This run uses the ASAP7 PDK with modified .lib files. The gates' delay, capacitance and power values were changed, so the results differ from those of the original ASAP7. The other PDK files (.lef, .gds, wire RC) are unchanged.

===== config.mk =====
export PLATFORM = asap7
export DESIGN_NAME = command_stream_encoder
export DESIGN_NICKNAME = d
export VERILOG_FILES = /design/src/rtl/command_stream_encoder.sv
export SDC_FILE = /design/constraint.sdc
export NUM_CORES = 1
export LEC_CHECK = 0
export BUFFER_PORTS_ARGS = -buffer_cell BUFx2_ASAP7_75t_R
export CAP_MARGIN = 0
export CORE_MARGIN = 1
export CORE_UTILIZATION = 51
export CORNER = TC
export DETAILED_ROUTE_END_ITERATION = 8
export GPL_TIMING_DRIVEN = 0
export PLACE_DENSITY = 0.8
export SETUP_SLACK_MARGIN = 50.0
export SYNTH_ARGS = -nofsm -noshare
export SYNTH_HDL_FRONTEND = slang
export SYNTH_SLANG_ARGS = --single-unit
export TC_NLDM_LIB_FILES = /design/modified/asap7sc7p5t_AO_RVT_TT_nldm_211120.lib /design/modified/asap7sc7p5t_INVBUF_RVT_TT_nldm_220122.lib /design/modified/asap7sc7p5t_OA_RVT_TT_nldm_211120.lib /design/modified/asap7sc7p5t_SIMPLE_RVT_TT_nldm_211120.lib /design/modified/asap7sc7p5t_SEQ_RVT_TT_nldm_220123.lib

===== constraint.sdc =====
# times in ps, capacitances in fF
create_clock -name aclk -period 840 [get_ports aclk]
set_input_delay 210 -clock aclk [delete_from_list [all_inputs] [get_ports aclk]]
set_output_delay 210 -clock aclk [all_outputs]
set_load 2 [all_outputs]

===== src/rtl/command_stream_encoder.sv =====
// Command stream encoder: turns one high-level request at a time into
// rasterizer command words. Each request produces a header word, followed by
// either one config data word or a forwarded payload stream. The output goes
// through a single AXI-Stream register that allows back-to-back words.
module command_stream_encoder #(
  parameter int unsigned CMD_STREAM_WIDTH = 32,
  parameter int unsigned CNT_WIDTH        = 16
) (
  input  logic                        aclk,
  input  logic                        resetn,
  input  logic                        req_valid,
  output logic                        req_ready,
  input  logic [2:0]                  req_op,
  input  logic [3:0]                  req_fb_flags,
  input  logic [3:0]                  req_cfg_index,
  input  logic [15:0]                 req_cfg_data,
  input  logic [11:0]                 req_tri_words,
  input  logic [3:0]                  req_tex_size,
  input  logic [3:0]                  req_tex_mode,
  input  logic                        s_payload_axis_tvalid,
  output logic                        s_payload_axis_tready,
  input  logic                        s_payload_axis_tlast,
  input  logic [CMD_STREAM_WIDTH-1:0] s_payload_axis_tdata,
  output logic                        m_cmd_axis_tvalid,
  input  logic                        m_cmd_axis_tready,
  output logic                        m_cmd_axis_tlast,
  output logic [CMD_STREAM_WIDTH-1:0] m_cmd_axis_tdata,
  output logic                        busy,
  output logic                        err_len
);

  // Command word layout shared with the command parser.
  localparam int unsigned OP_POS                       = 28;
  localparam int unsigned OP_SIZE                      = 4;
  localparam int unsigned OP_IMM_SIZE                  = 24;
  localparam logic [3:0]  OP_NOP_STREAM                = 4'h0;
  localparam logic [3:0]  OP_RENDER_CONFIG             = 4'h1;
  localparam logic [3:0]  OP_FRAMEBUFFER               = 4'h2;
  localparam logic [3:0]  OP_TRIANGLE_STREAM           = 4'h3;
  localparam logic [3:0]  OP_TEXTURE_STREAM            = 4'h5;
  localparam int unsigned OP_FRAMEBUFFER_COMMIT_POS    = 0;
  localparam int unsigned OP_FRAMEBUFFER_MEMSET_POS    = 1;
  localparam int unsigned OP_FRAMEBUFFER_COLOR_SEL_POS = 4;
  localparam int unsigned OP_FRAMEBUFFER_DEPTH_SEL_POS = 5;
  localparam int unsigned TEXTURE_STREAM_SIZE_POS      = 0;
  localparam int unsigned TEXTURE_STREAM_MODE_POS      = 16;
  localparam logic [3:0]  TEX_SIZE_32                  = 4'd1;
  localparam logic [3:0]  TEX_SIZE_64                  = 4'd2;
  localparam logic [3:0]  TEX_SIZE_128                 = 4'd3;
  localparam logic [3:0]  TEX_SIZE_256                 = 4'd4;

  // Request opcodes on req_op.
  localparam logic [2:0] REQ_NOP      = 3'd0;
  localparam logic [2:0] REQ_FB       = 3'd1;
  localparam logic [2:0] REQ_CFG      = 3'd2;
  localparam logic [2:0] REQ_TRIANGLE = 3'd3;
  localparam logic [2:0] REQ_TEXTURE  = 3'd4;

  typedef enum logic [1:0] {StIdle, StHeader, StCfgData, StPayload} state_e;

  state_e                      state_q, state_d;
  logic [2:0]                  op_q;
  logic [3:0]                  fb_flags_q;
  logic [3:0]                  cfg_index_q;
  logic [15:0]                 cfg_data_q;
  logic [11:0]                 tri_words_q;
  logic [3:0]                  tex_size_q;
  logic [3:0]                  tex_mode_q;
  logic [CNT_WIDTH-1:0]        cnt_q, cnt_d;
  logic                        out_valid_q, out_valid_d;
  logic                        out_last_q, out_last_d;
  logic [CMD_STREAM_WIDTH-1:0] out_data_q, out_data_d;
  logic                        err_len_q, err_len_d;

  logic                        out_free;
  logic                        req_fire;
  logic                        beat;
  logic                        cnt_is_one;
  logic [CNT_WIDTH-1:0]        tex_words;
  logic [CMD_STREAM_WIDTH-1:0] header;
  logic                        header_last;

  // Output register can take a new word when empty or drained this cycle.
  assign out_free   = !out_valid_q || m_cmd_axis_tready;
  // Outputs that are combinational on state are forced low while reset is held.
  assign req_ready  = resetn && (state_q == StIdle) && !out_valid_q;
  assign req_fire   = req_valid && req_ready;
  assign s_payload_axis_tready = resetn && (state_q == StPayload) && out_free;
  assign beat       = s_payload_axis_tvalid && s_payload_axis_tready;
  assign cnt_is_one = (cnt_q == CNT_WIDTH'(1));

  assign m_cmd_axis_tvalid = out_valid_q;
  assign m_cmd_axis_tlast  = out_last_q;
  assign m_cmd_axis_tdata  = out_data_q;
  assign busy              = (state_q != StIdle);
  assign err_len           = err_len_q;

  // Texture payload length in words (two texels per word); 0 for unknown codes.
  always_comb begin
    tex_words = '0;
    case (tex_size_q)
      TEX_SIZE_32:  tex_words = CNT_WIDTH'(512);
      TEX_SIZE_64:  tex_words = CNT_WIDTH'(2048);
      TEX_SIZE_128: tex_words = CNT_WIDTH'(8192);
      TEX_SIZE_256: tex_words = CNT_WIDTH'(32768);
      default:      tex_words = '0;
    endcase
  end

  // Header word and whether it ends the command.
  always_comb begin
    header      = '0;
    header_last = 1'b1;
    case (op_q)
      REQ_FB: begin
        header[OP_POS +: OP_SIZE]            = OP_FRAMEBUFFER;
        header[OP_FRAMEBUFFER_COMMIT_POS]    = fb_flags_q[0];
        header[OP_FRAMEBUFFER_MEMSET_POS]    = fb_flags_q[1];
        header[OP_FRAMEBUFFER_COLOR_SEL_POS] = fb_flags_q[2];
        header[OP_FRAMEBUFFER_DEPTH_SEL_POS] = fb_flags_q[3];
      end
      REQ_CFG: begin
        header[OP_POS +: OP_SIZE] = OP_RENDER_CONFIG;
        header[3:0]               = cfg_index_q;
        header_last               = 1'b0;
      end
      REQ_TRIANGLE: begin
        header[OP_POS +: OP_SIZE] = OP_TRIANGLE_STREAM;
        header[0 +: OP_IMM_SIZE]  = OP_IMM_SIZE'({tri_words_q, 2'b00});
        header_last               = (tri_words_q == '0);
      end
      REQ_TEXTURE: begin
        header[OP_POS +: OP_SIZE]              = OP_TEXTURE_STREAM;
        header[TEXTURE_STREAM_MODE_POS +: 4]   = tex_mode_q;
        header[TEXTURE_STREAM_SIZE_POS +: 4]   = tex_size_q;
        header_last                            = (tex_words == '0);
      end
      default: header[OP_POS +: OP_SIZE] = OP_NOP_STREAM;
    endcase
  end

  // Next-state, output register and error flag.
  always_comb begin
    state_d     = state_q;
    cnt_d       = cnt_q;
    out_valid_d = out_valid_q && !m_cmd_axis_tready;
    out_last_d  = out_last_q;
    out_data_d  = out_data_q;
    err_len_d   = err_len_q;
    unique case (state_q)
      StIdle: begin
        // Reserved opcodes are accepted and dropped.
        if (req_fire && (req_op <= REQ_TEXTURE)) state_d = StHeader;
      end
      StHeader: begin
        if (out_free) begin
          out_valid_d = 1'b1;
          out_data_d  = header;
          out_last_d  = header_last;
          state_d     = StIdle;
          if (op_q == REQ_CFG) begin
            state_d = StCfgData;
          end else if ((op_q == REQ_TRIANGLE) && (tri_words_q != '0)) begin
            cnt_d   = CNT_WIDTH'(tri_words_q);
            state_d = StPayload;
          end else if (op_q == REQ_TEXTURE) begin
            if (tex_words != '0) begin
              cnt_d   = tex_words;
              state_d = StPayload;
            end else if (tex_size_q != '0) begin
              err_len_d = 1'b1;
            end
          end
        end
      end
      StCfgData: begin
        if (out_free) begin
          out_valid_d = 1'b1;
          out_data_d  = {{(CMD_STREAM_WIDTH - 16){1'b0}}, cfg_data_q};
          out_last_d  = 1'b1;
          state_d     = StIdle;
        end
      end
      StPayload: begin
        // Our counter, not the source tlast, decides where the command ends.
        if (beat) begin
          out_valid_d = 1'b1;
          out_data_d  = s_payload_axis_tdata;
          out_last_d  = cnt_is_one;
          cnt_d       = cnt_q - CNT_WIDTH'(1);
          if (s_payload_axis_tlast != cnt_is_one) err_len_d = 1'b1;
          if (cnt_is_one) state_d = StIdle;
        end
      end
      default: state_d = StIdle;
    endcase
  end

  // State, counter, output register and error flag with synchronous reset.
  always_ff @(posedge aclk) begin
    if (!resetn) begin
      state_q     <= StIdle;
      cnt_q       <= '0;
      out_valid_q <= 1'b0;
      out_last_q  <= 1'b0;
      out_data_q  <= '0;
      err_len_q   <= 1'b0;
    end else begin
      state_q     <= state_d;
      cnt_q       <= cnt_d;
      out_valid_q <= out_valid_d;
      out_last_q  <= out_last_d;
      out_data_q  <= out_data_d;
      err_len_q   <= err_len_d;
    end
  end

  // Request fields captured on acceptance.
  always_ff @(posedge aclk) begin
    if (!resetn) begin
      op_q        <= '0;
      fb_flags_q  <= '0;
      cfg_index_q <= '0;
      cfg_data_q  <= '0;
      tri_words_q <= '0;
      tex_size_q  <= '0;
      tex_mode_q  <= '0;
    end else if (req_fire) begin
      op_q        <= req_op;
      fb_flags_q  <= req_fb_flags;
      cfg_index_q <= req_cfg_index;
      cfg_data_q  <= req_cfg_data;
      tri_words_q <= req_tri_words;
      tex_size_q  <= req_tex_size;
      tex_mode_q  <= req_tex_mode;
    end
  end

endmodule


===== asap7_excerpts/config.mk =====
# Some lines of asap7/config.mk
# The design's config.mk overrides what is set with ?=.
export DONT_USE_CELLS          = *x1p*_ASAP7* *xp*_ASAP7*
export DONT_USE_CELLS          += SDF* ICG*
export IO_PLACER_H             ?= M4
export IO_PLACER_V             ?= M5
export MIN_ROUTING_LAYER       ?= M2
export MIN_CLK_ROUTING_LAYER   ?= M4
export MAX_ROUTING_LAYER       ?= M7

===== asap7_excerpts/tech.lef =====
# Some lines of asap7/lef/asap7_tech_1x_201209.lef
LAYER M1
  TYPE ROUTING ;
  DIRECTION VERTICAL ;
  PITCH 0.036 ;
  WIDTH 0.018 ;
END M1
LAYER M2
  TYPE ROUTING ;
  DIRECTION HORIZONTAL ;
  WIDTH 0.018 ;
  PITCH 0.045 0.036 ;
END M2
LAYER M3
  TYPE ROUTING ;
  DIRECTION VERTICAL ;
  PITCH 0.036 ;
  WIDTH 0.018 ;
END M3
LAYER M4
  TYPE ROUTING ;
  DIRECTION HORIZONTAL ;
  PITCH 0.048 ;
  WIDTH 0.024 ;
END M4
LAYER M5
  TYPE ROUTING ;
  DIRECTION VERTICAL ;
  PITCH 0.048 ;
  WIDTH 0.024 ;
END M5
LAYER M6
  TYPE ROUTING ;
  DIRECTION HORIZONTAL ;
  PITCH 0.064 ;
  WIDTH 0.032 ;
END M6
LAYER M7
  TYPE ROUTING ;
  DIRECTION VERTICAL ;
  PITCH 0.064 ;
  WIDTH 0.032 ;
  TYPE ROUTING ;
  DIRECTION VERTICAL ;
END M7
# Some lines of asap7/lef/asap7sc7p5t_28_R_1x_220121a.lef
SITE asap7sc7p5t
  CLASS CORE ;
  SIZE 0.054 BY 0.270 ;
END asap7sc7p5t

===== asap7_excerpts/setRC.tcl =====
# Some lines of asap7/setRC.tcl
# kohm/um and fF/um, for estimates until the routed wires are extracted.
set_layer_rc -layer M2 -resistance 4.62311E-02 -capacitance 1.84542E-01
set_layer_rc -layer M3 -resistance 3.63251E-02 -capacitance 1.53955E-01
set_layer_rc -layer M4 -resistance 2.03083E-02 -capacitance 1.89434E-01
set_layer_rc -layer M5 -resistance 1.93005E-02 -capacitance 1.71593E-01
set_layer_rc -layer M6 -resistance 1.18619E-02 -capacitance 1.76146E-01
set_layer_rc -layer M7 -resistance 1.25311E-02 -capacitance 1.47030E-01
set_wire_rc -signal -resistance 3.23151E-02 -capacitance 1.73323E-01
set_wire_rc -clock -resistance 5.13971E-02 -capacitance 1.44549E-01

===== asap7_excerpts/modified/cells.lib =====
/* modified .lib: these are not the original PDK's values */
/* Excerpt of the modified library that the flow read. It holds, for a selection of cell families,
   the type with the most instances after synthesis of the first run. It also covers part of the
   worst setup path after synthesis of the first run. Delay tables are given for some arcs of that
   path, cut to the rows and columns near its slews and loads. Further tables are examples, with
   their first few index points only. Units and nominal conditions, the same in each file, are given
   once. Other cells, attributes and tables are omitted. */
/* /design/modified/asap7sc7p5t_AO_RVT_TT_nldm_211120.lib (modified) */
library (asap7sc7p5t_AO_RVT_TT_nldm_211120) {
  delay_model : table_lookup;
  capacitive_load_unit (1,ff);
  leakage_power_unit : "1pW";
  time_unit : "1ps";
  voltage_unit : "1V";
  nom_voltage : 0.7;
  lu_table_template (delay_template_7x7_x1) {
    variable_1 : input_net_transition;
    variable_2 : total_output_net_capacitance;
  }
  power_lut_template (power_template_7x7_x1) {
    variable_1 : input_transition_time;
    variable_2 : total_output_net_capacitance;
  }
  cell (AO21x1_ASAP7_75t_R) {
    area : 0.08748;
    leakage_power () {
      value : 107.986;
    }
    pin (Y) {
      direction : output;
      function : "(A1 * A2) + (B)";
      timing () {
        related_pin : "A1";
        timing_sense : positive_unate;
        timing_type : combinational;
        cell_rise (delay_template_7x7_x1) {
          index_1 ("5, 10");
          index_2 ("0.72, 1.44, 2.88");
          values ( \
            "29.6182, 35.4314, 45.9948", \
            "31.5862, 37.3967, 47.9503" \
          );
        }
      }
      internal_power () {
        related_pin : "B";
        when : "(!A1 * !A2)";
        rise_power (power_template_7x7_x1) {
          index_1 ("5, 10");
          index_2 ("0.72, 1.44");
          values ( \
            "0.146554, 0.152433", \
            "0.140522, 0.146069" \
          );
        }
      }
    }
    pin (A1) {
      direction : input;
      capacitance : 0.689471;
      rise_capacitance : 0.689471;
      fall_capacitance : 0.678874;
    }
    pin (A2) {
      direction : input;
      capacitance : 0.706825;
      rise_capacitance : 0.706825;
      fall_capacitance : 0.706316;
    }
    pin (B) {
      direction : input;
      capacitance : 0.707714;
      rise_capacitance : 0.699992;
      fall_capacitance : 0.707714;
    }
  }
}
/* /design/modified/asap7sc7p5t_INVBUF_RVT_TT_nldm_220122.lib (modified) */
library (asap7sc7p5t_INVBUF_RVT_TT_nldm_211120) {
  lu_table_template (delay_template_7x7_x1) {
    variable_1 : input_net_transition;
    variable_2 : total_output_net_capacitance;
  }
  cell (BUFx2_ASAP7_75t_R) {
    area : 0.0729;
    leakage_power () {
      value : 137.79;
    }
    pin (Y) {
      direction : output;
      function : "A";
      timing () {
        related_pin : "A";
        timing_sense : positive_unate;
        timing_type : combinational;
        cell_rise (delay_template_7x7_x1) {
          index_1 ("20, 40, 80");
          index_2 ("2.88, 5.76, 11.52, 23.04");
          values ( \
            "46.9476, 58.0246, 79.1934, 121.287", \
            "57.1136, 68.3061, 89.5655, 131.551", \
            "70.8179, 82.0916, 103.465, 145.55" \
          );
        }
      }
    }
    pin (A) {
      direction : input;
      capacitance : 0.603735;
      rise_capacitance : 0.603735;
      fall_capacitance : 0.60368;
    }
  }
  cell (BUFx3_ASAP7_75t_R) {
    area : 0.08748;
    pin (Y) {
      direction : output;
      function : "A";
      timing () {
        related_pin : "A";
        timing_sense : positive_unate;
        timing_type : combinational;
        cell_rise (delay_template_7x7_x1) {
          index_1 ("5, 10");
          index_2 ("5.76, 11.52, 23.04");
          values ( \
            "40.4143, 54.906, 83.1914", \
            "43.6481, 58.1561, 86.4213" \
          );
        }
      }
    }
    pin (A) {
      direction : input;
      capacitance : 0.711437;
      rise_capacitance : 0.711437;
      fall_capacitance : 0.71141;
    }
  }
  cell (INVx1_ASAP7_75t_R) {
    area : 0.04374;
    leakage_power () {
      value : 48.6009;
    }
    pin (Y) {
      direction : output;
      function : "!A";
      timing () {
        related_pin : "A";
        timing_sense : negative_unate;
        timing_type : combinational;
        cell_rise (delay_template_7x7_x1) {
          index_1 ("5, 10");
          index_2 ("0.72, 1.44, 2.88");
          values ( \
            "9.39372, 13.3841, 21.1827", \
            "11.8311, 15.7976, 23.5455" \
          );
        }
      }
    }
    pin (A) {
      direction : input;
      capacitance : 0.911294;
      rise_capacitance : 0.911294;
      fall_capacitance : 0.910881;
    }
  }
}
/* /design/modified/asap7sc7p5t_OA_RVT_TT_nldm_211120.lib (modified) */
library (asap7sc7p5t_OA_RVT_TT_nldm_211120) {
  lu_table_template (delay_template_7x7_x1) {
    variable_1 : input_net_transition;
    variable_2 : total_output_net_capacitance;
  }
  cell (OA211x2_ASAP7_75t_R) {
    area : 0.11664;
    leakage_power () {
      value : 126.757;
    }
    pin (Y) {
      direction : output;
      function : "(A1 * B * C) + (A2 * B * C)";
      timing () {
        related_pin : "A1";
        timing_sense : positive_unate;
        timing_type : combinational;
        cell_rise (delay_template_7x7_x1) {
          index_1 ("5, 10");
          index_2 ("1.44, 2.88, 5.76");
          values ( \
            "43.7627, 50.7273, 62.3554", \
            "46.1066, 53.0799, 64.6943" \
          );
        }
      }
    }
    pin (A1) {
      direction : input;
      capacitance : 0.649162;
      rise_capacitance : 0.642554;
      fall_capacitance : 0.649162;
    }
    pin (A2) {
      direction : input;
      capacitance : 0.687488;
      rise_capacitance : 0.687146;
      fall_capacitance : 0.687488;
    }
    pin (B) {
      direction : input;
      capacitance : 0.52377;
      rise_capacitance : 0.52377;
      fall_capacitance : 0.51544;
    }
    pin (C) {
      direction : input;
      capacitance : 0.537924;
      rise_capacitance : 0.537924;
      fall_capacitance : 0.526488;
    }
  }
}
/* /design/modified/asap7sc7p5t_SIMPLE_RVT_TT_nldm_211120.lib (modified) */
library (asap7sc7p5t_SIMPLE_RVT_TT_nldm_211120) {
  lu_table_template (delay_template_7x7_x1) {
    variable_1 : input_net_transition;
    variable_2 : total_output_net_capacitance;
  }
  power_lut_template (power_template_7x7_x1) {
    variable_1 : input_transition_time;
    variable_2 : total_output_net_capacitance;
  }
  cell (AND3x1_ASAP7_75t_R) {
    area : 0.08748;
    leakage_power () {
      value : 108.821;
    }
    pin (Y) {
      direction : output;
      function : "(A * B * C)";
      timing () {
        related_pin : "A";
        timing_sense : positive_unate;
        timing_type : combinational;
        cell_rise (delay_template_7x7_x1) {
          index_1 ("20, 40, 80");
          index_2 ("1.44, 2.88, 5.76");
          values ( \
            "38.4223, 46.7522, 61.9957", \
            "44.8524, 53.2878, 68.5585", \
            "53.3621, 61.8667, 77.4413" \
          );
        }
      }
      internal_power () {
        related_pin : "C";
        rise_power (power_template_7x7_x1) {
          index_1 ("5, 10, 20");
          index_2 ("0.72, 1.44");
          values ( \
            "0.108649, 0.113389", \
            "0.105076, 0.109599", \
            "0.0998092, 0.103912" \
          );
        }
      }
    }
    pin (A) {
      direction : input;
      capacitance : 0.807964;
      rise_capacitance : 0.80707;
      fall_capacitance : 0.807964;
    }
    pin (B) {
      direction : input;
      capacitance : 0.757631;
      rise_capacitance : 0.757631;
      fall_capacitance : 0.741308;
    }
    pin (C) {
      direction : input;
      capacitance : 0.756637;
      rise_capacitance : 0.756637;
      fall_capacitance : 0.738809;
    }
  }
  cell (NAND2x1_ASAP7_75t_R) {
    area : 0.08748;
    leakage_power () {
      value : 76.6378;
    }
    pin (Y) {
      direction : output;
      function : "(!A) + (!B)";
      timing () {
        related_pin : "A";
        timing_sense : negative_unate;
        timing_type : combinational;
        cell_rise (delay_template_7x7_x1) {
          index_1 ("5, 10");
          index_2 ("0.72, 1.44, 2.88");
          values ( \
            "14.7355, 18.9446, 27.1544", \
            "17.1713, 21.5187, 29.701" \
          );
        }
      }
    }
    pin (A) {
      direction : input;
      capacitance : 1.28724;
      rise_capacitance : 1.28724;
      fall_capacitance : 1.24016;
    }
    pin (B) {
      direction : input;
      capacitance : 1.28743;
      rise_capacitance : 1.2855;
      fall_capacitance : 1.28743;
    }
  }
  cell (NOR2x1_ASAP7_75t_R) {
    area : 0.08748;
    leakage_power () {
      value : 125.556;
    }
    pin (Y) {
      direction : output;
      function : "(!A * !B)";
      timing () {
        related_pin : "A";
        timing_sense : negative_unate;
        timing_type : combinational;
        cell_rise (delay_template_7x7_x1) {
          index_1 ("5, 10");
          index_2 ("0.72, 1.44, 2.88");
          values ( \
            "14.2441, 18.55, 27.0328", \
            "16.5517, 20.8917, 29.4186" \
          );
        }
      }
    }
    pin (A) {
      direction : input;
      capacitance : 1.33181;
      rise_capacitance : 1.28178;
      fall_capacitance : 1.33181;
    }
    pin (B) {
      direction : input;
      capacitance : 1.35285;
      rise_capacitance : 1.35285;
      fall_capacitance : 1.34956;
    }
  }
  cell (OR3x1_ASAP7_75t_R) {
    area : 0.08748;
    leakage_power () {
      value : 143.24;
    }
    pin (Y) {
      direction : output;
      function : "(A) + (B) + (C)";
      timing () {
        related_pin : "A";
        timing_sense : positive_unate;
        timing_type : combinational;
        cell_rise (delay_template_7x7_x1) {
          index_1 ("5, 10");
          index_2 ("0.72, 1.44");
          values ( \
            "14.236, 17.5105", \
            "16.029, 19.2973" \
          );
        }
      }
    }
    pin (A) {
      direction : input;
      capacitance : 0.668405;
      rise_capacitance : 0.668405;
      fall_capacitance : 0.666036;
    }
    pin (B) {
      direction : input;
      capacitance : 0.62496;
      rise_capacitance : 0.61217;
      fall_capacitance : 0.62496;
    }
    pin (C) {
      direction : input;
      capacitance : 0.625283;
      rise_capacitance : 0.611299;
      fall_capacitance : 0.625283;
    }
  }
  cell (XNOR2x2_ASAP7_75t_R) {
    area : 0.16038;
    leakage_power () {
      value : 245.998;
    }
    pin (Y) {
      direction : output;
      function : "(A * B) + (!A * !B)";
      timing () {
        related_pin : "A";
        timing_sense : positive_unate;
        timing_type : combinational;
        when : "B";
        cell_rise (delay_template_7x7_x1) {
          index_1 ("5, 10");
          index_2 ("1.44, 2.88");
          values ( \
            "31.0583, 36.2998", \
            "32.6959, 37.9367" \
          );
        }
      }
    }
    pin (A) {
      direction : input;
      capacitance : 1.33254;
      rise_capacitance : 1.3267;
      fall_capacitance : 1.33254;
    }
    pin (B) {
      direction : input;
      capacitance : 1.28828;
      rise_capacitance : 1.28828;
      fall_capacitance : 1.145;
    }
  }
}
/* /design/modified/asap7sc7p5t_SEQ_RVT_TT_nldm_220123.lib (modified) */
library (asap7sc7p5t_SEQ_RVT_TT_nldm_220123) {
  lu_table_template (delay_template_7x7) {
    variable_1 : input_net_transition;
    variable_2 : total_output_net_capacitance;
  }
  power_lut_template (passive_power_template_7x1) {
    variable_1 : input_transition_time;
  }
  cell (DFFHQNx1_ASAP7_75t_R) {
    area : 0.2916;
    leakage_power () {
      value : 176.897;
    }
    pin (QN) {
      direction : output;
      function : "IQN";
      timing () {
        related_pin : "CLK";
        timing_sense : non_unate;
        timing_type : rising_edge;
        cell_rise (delay_template_7x7) {
          index_1 ("5, 10, 20");
          index_2 ("0.72, 1.44");
          values ( \
            "67.0464, 74.0147", \
            "69.5142, 76.4903", \
            "74.1735, 81.1516" \
          );
        }
      }
    }
    pin (CLK) {
      direction : input;
      capacitance : 0.488978;
      rise_capacitance : 0.488701;
      fall_capacitance : 0.488978;
      internal_power () {
        when : "(!D * !QN)";
        fall_power (passive_power_template_7x1) {
          index_1 ("5, 10");
          values ( \
            "0.464808, 0.462028" \
          );
        }
      }
    }
    pin (D) {
      direction : input;
      capacitance : 0.575587;
      rise_capacitance : 0.575587;
      fall_capacitance : 0.572377;
    }
    ff (IQN,IQNN) {
      clocked_on : "CLK";
      next_state : "!D";
    }
  }
}

The following results are with the modified .lib, not the original.
### Cells and area after synthesis of the first run, for the excerpt's cell types

Instances and area:

| cell type | count | total area (um^2) |
|---|---|---|
| AO21x1 | 108 | 9.448 |
| DFFHQNx1 | 100 | 29.160 |
| INVx1 | 93 | 4.068 |
| AND3x1 | 76 | 6.648 |
| BUFx2 | 36 | 2.624 |
| OA211x2 | 32 | 3.732 |
| NAND2x1 | 17 | 1.487 |
| OR3x1 | 15 | 1.312 |
| BUFx3 | 11 | 0.962 |
| NOR2x1 | 6 | 0.525 |
| XNOR2x2 | 1 | 0.160 |
| types not in the excerpt (29) | 165 | 19.260 |
| total | 660 | 79.388 |

### Slew, load and delay along the worst setup path after synthesis of the first run

OpenSTA, ideal clock, no wires.

| launch | value |
|---|---|
| path kind | input port to output port |
| arrival at the input port | 210.0 ps |

Arc by arc:

| cell type | timing arc | transitions | input slew (ps) | fanout | load (fF) | arc delay (ps) |
|---|---|---|---|---|---|---|
| BUFx3 | A to Y | rise to rise | 0.0 | 10 | 8.00 | 42.8 |
| BUFx2 | A to Y | rise to rise | 50.4 | 10 | 6.77 | 75.7 |
| BUFx2 | A to Y | rise to rise | 62.6 | 10 | 7.71 | 83.3 |
| AND3x1 | A to Y | rise to rise | 70.4 | 1 | 2.00 | 54.6 |

| at the end point | value |
|---|---|
| arrival | 466.4 ps |
| data required time | 630.0 ps |
| setup slack | 163.6 ps |

The following results are with the modified .lib, not the original.
==> results of run 1 <==
==> worst paths after layout <==
kind	startpoint	end	slack (ps)	cells after the start
setup / recovery	resetn	s_payload_axis_tready	71	5
hold / removal	cnt_q[14]	cnt_q[14]	101	2
setup reg to reg	op_q[0]	cnt_q[7]	294	7
hold reg to reg	cnt_q[14]	cnt_q[14]	101	2
==> flip-flops by register name, summed over array words and instances (netlist names) <==
register and count:
err_len 1, cnt_q 16, state_q 2, tex_size_q 4
m_cmd_axis_tvalid 1, m_cmd_axis_tdata 32, m_cmd_axis_tlast 1, fb_flags_q 4
op_q 3, cfg_data_q 16, tex_mode_q 4, cfg_index_q 4
tri_words_q 12
==> layer usage <==
metal	vias to the layer above	share of wire, %	global-route usage, %
M1	2544	-	-
M2	3507	35	25.7
M3	556	47	22.7
M4	97	13	3.79
M5	0	5.3	4.75
M6	0	0	0
M7	-	0	0
==> cells in the final DEF (no fill, tap or decap), drive strengths merged <==
master | netlist | layout
NAND2 | 18 | 18
OA21 | 18 | 18
OA22 | 2 | 2
DFFHQN | 100 | 100
OR3 | 15 | 15
OA222 | 2 | 2
AOI21 | 10 | 10
OR2 | 4 | 4
OR4 | 1 | 1
AO221 | 10 | 10
AO32 | 10 | 10
AOI22 | 1 | 1
AOI221 | 7 | 7
OA211 | 32 | 32
AO31 | 1 | 1
AO21 | 108 | 108
XOR2 | 1 | 1
OAI22 | 3 | 3
OAI21 | 12 | 12
AND2 | 49 | 49
AND4 | 12 | 12
AND5 | 1 | 1
INV | 98 | 101
NAND3 | 2 | 2
NOR2 | 6 | 6
BUF | 54 | 188
XNOR2 | 1 | 1
OA221 | 3 | 3
AND3 | 79 | 79
==> per-stage QoR <==
| stage | std cells | area (sq um) | util, % | hold slack (ps) | power [mW] |
|---|---|---|---|---|---|
| global placement | 871 | 90.8 | 60.2 | 101 | 0.205 |
| CTS | 887 | 92.6 | 61.3 | 101 | 0.294 |
| detailed placement | 871 | 90.8 | 60.2 | 101 | 0.206 |
| global route | 887 | 92.6 | 61.3 | 96.7 | 0.301 |
| floorplan | 660 | 79.4 | - | 97.6 | 0.188 |
| finish | 887 | 92.6 | 61.3 | 101 | 0.294 |
==> worst max-delay path, cell delays in order <==
cell    delay (ps)
BUFx3           53
BUFx2           96
BUFx2           98
AND3x1          52
BUFx2           45
==> logic make-up (layout without fill, tap and decap cells) <==
family / Yosys count / count (layout) / share of synthesized area [%]
flops: 100 / 100 / 36.7
simple gates: 187 / 187 / 21.4
xor+xnor: 2 / 2 / 0.404
compound gates: 219 / 219 / 30.0
buf+inv: 152 / 289 / 11.5
==> report_power, final <==
group	switching [mW]	internal [mW]	leakage [nW]
clock network	0.0513	0.0416	2.13
logic	0.0374	0.0365	66.2
registers	0.00615	0.121	17.1
total	0.0949	0.199	85.5
==> cell type report <==
| class | instances | area (sq um) | share of cell area, % |
|---|---|---|---|
| clock inverters | 3 | 0.262 | 0.284 |
| multi-input cells | 408 | 41.1 | 44.4 |
| well taps | 90 | 2.62 | 2.84 |
| repair buffers | 121 | 8.82 | 9.53 |
| inverters | 98 | 4.43 | 4.79 |
| plain buffers | 54 | 4.69 | 5.07 |
| flip-flops and latches | 100 | 29.2 | 31.5 |
| clock buffers | 13 | 1.47 | 1.59 |
==> flow_metrics.py, run 1 <==
metrics = {
    "critical_path": {
        "start_kind": "input pin",
        "critPathArrivalTime_ps": 559,
        "cp.required_ps": 630,
        "path_max_fanout": 10,
        "worstSetupPathType": "input pin to primary output",
        "end_kind": "primary output",
    },
    "timing": {
        "final-setup-viol-count": 0,
        "rsz0062_at_grt": "no",
        "finalWorstSetupSlack_ps": 70.7,
        "tightest_slew_ps": 163,
        "fin_crit_sh_pct": 91.6,
        "fin_tns_setup_ps": 0,
        "hold_violations": 0,
        "min_period_ps": 769,
        "skew_ps": 9.38,
        "slew_viol_final": 0,
        "fmax_mhz": 1300,
        "slew_headroom_pct": 49.1,
    },
    "clocking": {
        "path_clk_slew_ps": 58,
        "clock_path_buffers": 2,
        "cts_tree": "built",
        "clock_latency_ps": 138,
        "post-cts-setup-buffers": 0,
        "cts_buffers": 9,
        "clockRootBuffer": "BUFx4",
        "cts-resized-gates": 0,
        "htreeDepth": 3,
        "ctsHoldBuffers": 0,
        "clock-sinks": 100,
    },
    "yosys": {
        "synth_top_area_share_pct": 36.7,
        "async_flop_share_pct": 0,
        "synth.cell_area_sq_um": 79.4,
        "synth.avg_cell_area_sq_um": 0.120,
        "ys_ff_latch": 100,
        "yosys.cell_types.count": 40,
        "synthFlopType": "DFFHQNx1",
        "synthTopCellsByCount": "AO21x1 (108), DFFHQNx1 (100), INVx1 (93), AND3x1 (76), AND2x2 (48)",
        "yosysTopAreaCell": "DFFHQNx1",
        "yosysSeqAreaShare_pct": 36.7,
        "syn_inst": 660,
        "synth.yosys.warnings": 1,
        "synth_most_common_cell": "AO21x1",
        "synth_nets": 745,
        "netlist_top_cells_area": "DFFHQNx1 (37%), AO21x1 (12%), AND3x1 (8.4%)",
    },
    "placement": {
        "port_buffers": 121,
        "gp_routability_congestion": 0.635,
        "dp_hpwl_um": 1540,
        "place_ws_ps": 73.0,
    },
    "route": {
        "drc": 0,
        "wl_m4_um": 251,
        "dr.pass1.iters": 4,
        "drt-total-wl_um": 2000,
        "dr_wl_m3_um": 941,
        "m2_length_um": 697,
        "wire_per_inst_um": 2.25,
        "first_iter_violations": 178,
        "antenna_left": 0,
        "vias": 6704,
        "vias_per_cell": 7.56,
    },
    "floorplanning": {
        "design.die.area_sq_um": 210,
        "start_util_pct": 52.6,
        "rows": 45,
        "dieHeight_um": 14.5,
        "die_w_um": 14.5,
        "core_sq_um": 151,
        "ios": 123,
    },
    "cells_and_area": {
        "drive_gt1_share_pct": 39.3,
        "nFillCells": 816,
        "area_delta_synth_final_pct": 16.6,
        "antenna_cells": 0,
        "nets": 877,
    },
    "global_routing": {
        "grt_pass1_wl_um": 3100,
        "first_global_vias": 6280,
        "grt_max_degree": 17,
        "gr-total-overflow": 0,
        "gr-usage-all-layers_pct": 11.7,
    },
    "pwr": {
        "ir_drop_mv": 1.38,
        "p_leak_nw": 85.5,
        "power.density_nw_per_um2": 3180,
    },
    "job": {
        "drv_cap": 0,
    },
    "worst_hold_path": {
        "hold_path_class": "flip-flop to flip-flop",
    },
    "run_status": {
        "status": "completed",
    },
}
Note: power is estimated with default switching activity, not from simulation.
==> run 2, diff against run 1 <==
==> constraint.sdc (replaced) <==
# times in ps, capacitances in fF
create_clock -name aclk -period 840 [get_ports aclk]
set_input_delay 42 -clock aclk [delete_from_list [all_inputs] [get_ports aclk]]
set_output_delay 42 -clock aclk [all_outputs]
set_load 2 [all_outputs]
The following results are with the modified .lib, not the original.
==> flow_metrics.py, run 2 (same netlist as run 1, synthesis figures left out) <==
metrics = {
    "timing": {
        "fin_tns_setup_ps": 0,
        "fin_crit_sh_pct": 66.6,
        "rsz0062_at_grt": "no",
        "fmax_mhz": 1790,
        "min_period_ps": 559,
        "hold_violations": 0,
        "skew_ps": 9.87,
        "slew_headroom_pct": 49.0,
        "tightest_slew_ps": 163,
        "final-setup-viol-count": 0,
        "slew_viol_final": 0,
    },
    "critical_path": {
        "path_max_fanout": 10,
        "path_buf_inv": 2,
        "slowest_stage": "BUFx2",
        "critPathArrivalTime_ps": 517,
        "worst_path_dominant_cell_family": "buffers and inverters",
        "end_kind": "primary output",
        "cp.required_ps": 798,
        "crit_path_frequent_cell": "BUFx2",
        "crit_chain": "NOR2x1, BUFx2, AND3x1, BUFx2",
        "worstSetupPathType": "flip-flop to primary output",
        "critPathMaxStageDelay_ps": 105,
        "reg2reg_from": "op_q[0]",
        "critPathLaunch": "state_q[0]",
        "start_kind": "flip-flop",
    },
    "worst_hold_path": {
        "hold_path_class": "input pin to flip-flop",
        "min_from": "req_cfg_data[10]",
    },
    "clocking": {
        "cts_buffers": 9,
        "clock_latency_ps": 138,
        "post-cts-setup-buffers": 0,
        "clock_path_buffers": 2,
        "cts_tree": "built",
        "path_clk_slew_ps": 58,
        "htreeDepth": 3,
        "clock-sinks": 100,
        "clockRootBuffer": "BUFx4",
    },
    "cells_and_area": {
        "final_cell_mix": "BUFx2 (266), AO21x1 (108), DFFHQNx1 (100)",
        "fin_area_sq_um": 100,
        "antenna_cells": 0,
        "drive_gt1_share_pct": 46.5,
        "nets": 984,
        "utilization_pct": 66.5,
        "area_delta_synth_final_pct": 26.4,
        "largest_register_ffs": 32,
        "final_common_cell": "BUFx2",
    },
    "global_routing": {
        "gr-total-overflow": 0,
        "first_global_vias": 6859,
        "grtUsagem4_pct": 3.68,
        "use_m3_pct": 24.9,
        "grt_pass1_wl_um": 3270,
        "gr-usage-all-layers_pct": 12.2,
        "globalRoutem2Util_pct": 26.3,
        "grt_max_degree": 17,
        "top_usage_layer": "M2",
    },
    "placement": {
        "dp_hpwl_um": 1540,
        "port_buffers": 121,
        "placed_area_sq_um": 90.8,
        "gp_routability_congestion": 0.635,
    },
    "floorplanning": {
        "die_w_um": 14.5,
        "core_sq_um": 151,
        "ios": 123,
        "rows": 45,
        "start_util_pct": 52.6,
        "dieHeight_um": 14.5,
        "design.die.area_sq_um": 210,
    },
    "pwr": {
        "ir_drop_mv": 1.39,
        "p_leak_nw": 92.9,
        "power.density_nw_per_um2": 3030,
        "power_mw": 0.304,
    },
    "route": {
        "drc": 0,
        "wire_per_inst_um": 2.11,
        "first_iter_violations": 164,
        "drt-total-wl_um": 2090,
        "wl_m4_um": 259,
        "m2_length_um": 703,
        "vias_per_cell": 7.25,
        "dr.pass1.iters": 4,
        "antenna_left": 0,
        "vias": 7211,
        "dr_wl_m3_um": 1020,
    },
    "run_status": {
        "status": "completed",
    },
    "job": {
        "drv_cap": 0,
    },
}
==> run 2: cell count changes in the layout (fill, tap and decap cells not counted), sizes merged <==
cell / before / now
BUF: 188 / 295
==> run 2: worst reg2reg max path, stage by stage (launching register included) <==
cell      delay, ps
DFFHQNx1        129
INVx2            52
AND3x4           61
AO32x1           72
BUFx6f           55
OA21x2           63
BUFx6f           52
AO32x1           68
==> run 2: power by group <==
group          switching [mW]  total [mW]  internal [mW]
clock                  0.0511      0.0927         0.0416
combinational          0.0399      0.0842         0.0441
sequential            0.00617       0.127          0.121
total                  0.0972       0.304          0.207
==> run 2: worst paths after layout <==
check        depth (start not counted)                     to  slack (ps)
min reg2reg                          2              cnt_q[14]         101
max reg2reg                          7               cnt_q[7]         291
max                                  4  s_payload_axis_tready         281
min                                  4         cfg_data_q[10]           8
==> run 2: repair_timing <==
item,in CTS,in global routing
hold buffers,104,3
resized for setup,0,0
endpoints found under the hold margin,60,3
setup endpoints to repair,0,0
==> run 2: metrics by stage <==
stage	instances	worst slack (ps)	hold WS [ps]
global placement	871	309	95.2
floorplan	660	337	61.2
global route	994	264	0.170
detailed placement	871	308	95.7
finish	994	281	8.09
CTS	991	282	1.12
==> run 2: metal layers <==
| layer | share of wire (%) | vias to the layer above |
|---|---|---|
| M1 | - | 2758 |
| M2 | 34 | 3765 |
| M3 | 49 | 586 |
| M4 | 12 | 102 |
| M5 | 5.1 | 0 |
| M6 | 0 | 0 |
| M7 | 0 | - |
==> run 2: final cells by class <==
| class | count | area (sq um) |
|---|---|---|
| inverters | 98 | 4.43 |
| fillers | 754 | 50.5 |
| flip-flops and latches | 100 | 29.2 |
| plain buffers | 54 | 4.69 |
| multi-input cells | 408 | 41.1 |
| clock inverters | 3 | 0.262 |
| repair buffers | 228 | 16.6 |
| well taps | 90 | 2.62 |
| clock buffers | 13 | 1.47 |
==> run 3, diff against run 2 <==
==> constraint.sdc (replaced) <==
# times in ps, capacitances in fF
create_clock -name aclk -period 540 [get_ports aclk]
set_input_delay 27 -clock aclk [delete_from_list [all_inputs] [get_ports aclk]]
set_output_delay 27 -clock aclk [all_outputs]
set_load 2 [all_outputs]
The following results are with the modified .lib, not the original.
==> flow_metrics.py, run 3 (same netlist as run 1, synthesis figures left out) <==
metrics = {
    "timing": {
        "tightest_slew_ps": 128,
        "slew_headroom_pct": 59.9,
        "fin_crit_sh_pct": 92.6,
        "min_period_ps": 500,
        "fin_tns_setup_ps": 0,
        "hold_violations": 0,
        "fmax_mhz": 2000,
        "final-setup-viol-count": 0,
        "skew_ps": 10.4,
        "holdWs_ps": 8.81,
        "slew_viol_final": 0,
        "rsz0062_at_grt": "yes",
    },
    "clocking": {
        "path_clk_slew_ps": 56,
        "clockRootBuffer": "BUFx4",
        "clock_path_buffers": 2,
        "cts_buffers": 9,
        "clock-sinks": 100,
        "clock_latency_ps": 140,
        "htreeDepth": 3,
        "cts_tree": "built",
    },
    "critical_path": {
        "cp.required_ps": 658,
        "end_kind": "flip-flop",
        "start_kind": "flip-flop",
        "critPathArrivalTime_ps": 618,
        "reg2reg_slack_ps": 40,
        "path_max_fanout": 7,
        "worstSetupPathType": "flip-flop to flip-flop",
    },
    "global_routing": {
        "first_global_vias": 7435,
        "gr-total-overflow": 0,
        "gr-usage-all-layers_pct": 13.6,
        "grt_pass1_wl_um": 3630,
        "globalRoutem2Util_pct": 28.5,
        "top_usage_layer": "M3",
        "grtUsagem4_pct": 4.06,
        "grt_max_degree": 17,
        "use_m3_pct": 28.9,
    },
    "cells_and_area": {
        "drive_gt1_share_pct": 52.9,
        "final_cell_mix": "BUFx2 (319), AO21x1 (107), DFFHQNx1 (98)",
        "final_common_cell": "BUFx2",
        "nets": 1094,
        "area_delta_synth_final_pct": 40.1,
        "fin_area_sq_um": 111,
        "largest_register_ffs": 32,
        "antenna_cells": 0,
    },
    "pwr": {
        "clock_power_share_pct": 29.4,
        "comb_power_share_pct": 31.6,
        "p_sw_mw": 0.160,
        "seq_power_share_pct": 39.0,
        "ir_drop_mv": 2.07,
        "p_leak_nw": 111,
        "p_sw_share_pct": 31.8,
        "power.density_nw_per_um2": 4540,
        "power_mw": 0.505,
        "power.internal_mw": 0.345,
    },
    "floorplanning": {
        "start_util_pct": 52.6,
        "die_w_um": 14.5,
        "core_sq_um": 151,
        "dieHeight_um": 14.5,
        "design.die.area_sq_um": 210,
        "ios": 123,
        "rows": 45,
    },
    "route": {
        "vias": 7921,
        "first_iter_violations": 147,
        "wire_per_inst_um": 2.15,
        "drt-total-wl_um": 2380,
        "vias_per_cell": 7.17,
        "dr.pass1.iters": 4,
        "drc": 0,
        "antenna_left": 0,
    },
    "placement": {
        "dp_hpwl_um": 1540,
        "placed_area_sq_um": 91.0,
        "gp_routability_congestion": 0.633,
        "port_buffers": 121,
    },
    "job": {
        "drv_cap": 0,
    },
    "run_status": {
        "status": "completed",
    },
    "worst_hold_path": {
        "hold_path_class": "input pin to flip-flop",
    },
}
## run 3: cell count changes in the layout (fill, tap and decap cells not counted), moves of 2 or more
cell      change
BUFx12f       +2
BUFx4f        +3
DFFHQNx2      +2
BUFx10        -2
BUFx3        +35
BUFx2        +53
INVx2         +2
DFFHQNx1      -2
BUFx6f       +15
## run 3: through the flow
| stage | cells | util [%] | setup WS [ps] |
|---|---|---|---|
| finish | 1104 | 73.7 | 40.0 |
| global route | 1104 | 73.7 | 32.1 |
| CTS | 1097 | 72.9 | 46.0 |
| detailed placement | 871 | 60.3 | 19.4 |
| global placement | 871 | 60.3 | 25.7 |
| floorplan | 660 | - | 48.7 |
## run 3: path summary, 6_finish.rpt
path / startpoint / end / cells past startpoint
worst min register to register: cnt_q[14] / cnt_q[14] / 2
worst max-delay path: op_q[1] / cnt_q[7] / 8
worst min-delay path: req_op[0] / op_q[0] / 4
worst max register to register: op_q[1] / cnt_q[7] / 8
## run 3: critical path, stage by stage, from the launching register on
cell and delay, ps:
DFFHQNx1 92, BUFx12 67, INVx6 15, AND3x4 42
AO32x1 59, BUFx6f 50, OA21x2 56, BUFx6f 46
AO32x1 48
## run 3: repair_timing
action | CTS | global route
hold buffers | 169 | 1
cloned | 5 | 2
gates resized for setup | 41 | 16
endpoints found under the setup margin | 80 | 62
pin swaps | 9 | 8
setup buffers | 36 | 4
hold endpoints to repair | 67 | 1
## run 3: power by group through the flow
stage                     Combinational [mW]  Sequential [mW]  Clock [mW]
final                                  0.160            0.197       0.148
after global routing                   0.164            0.197       0.154
after CTS                              0.153            0.197       0.147
after detailed placement               0.114            0.206           0
after global placement                 0.113            0.206           0
after floorplan                       0.0883            0.205           0
## run 3: per-layer routing
layer / up-vias / wire length [um]
M1: 2980 / -
M3: 724 / 1190
M4: 115 / 307
M6: 0 / 0
M2: 4099 / 765
M5: 3 / 111
M7: - / 0
## run 3: final cells by class
type	instances	area, sq um
multi-input combinational	409	41.6
inverter	98	4.49
fill	669	39.7
sequential	100	29.2
tap	90	2.62
clock inverter	4	0.277
clock buffer	12	1.50
timing repair buffer	337	25.7
buffer	54	5.83
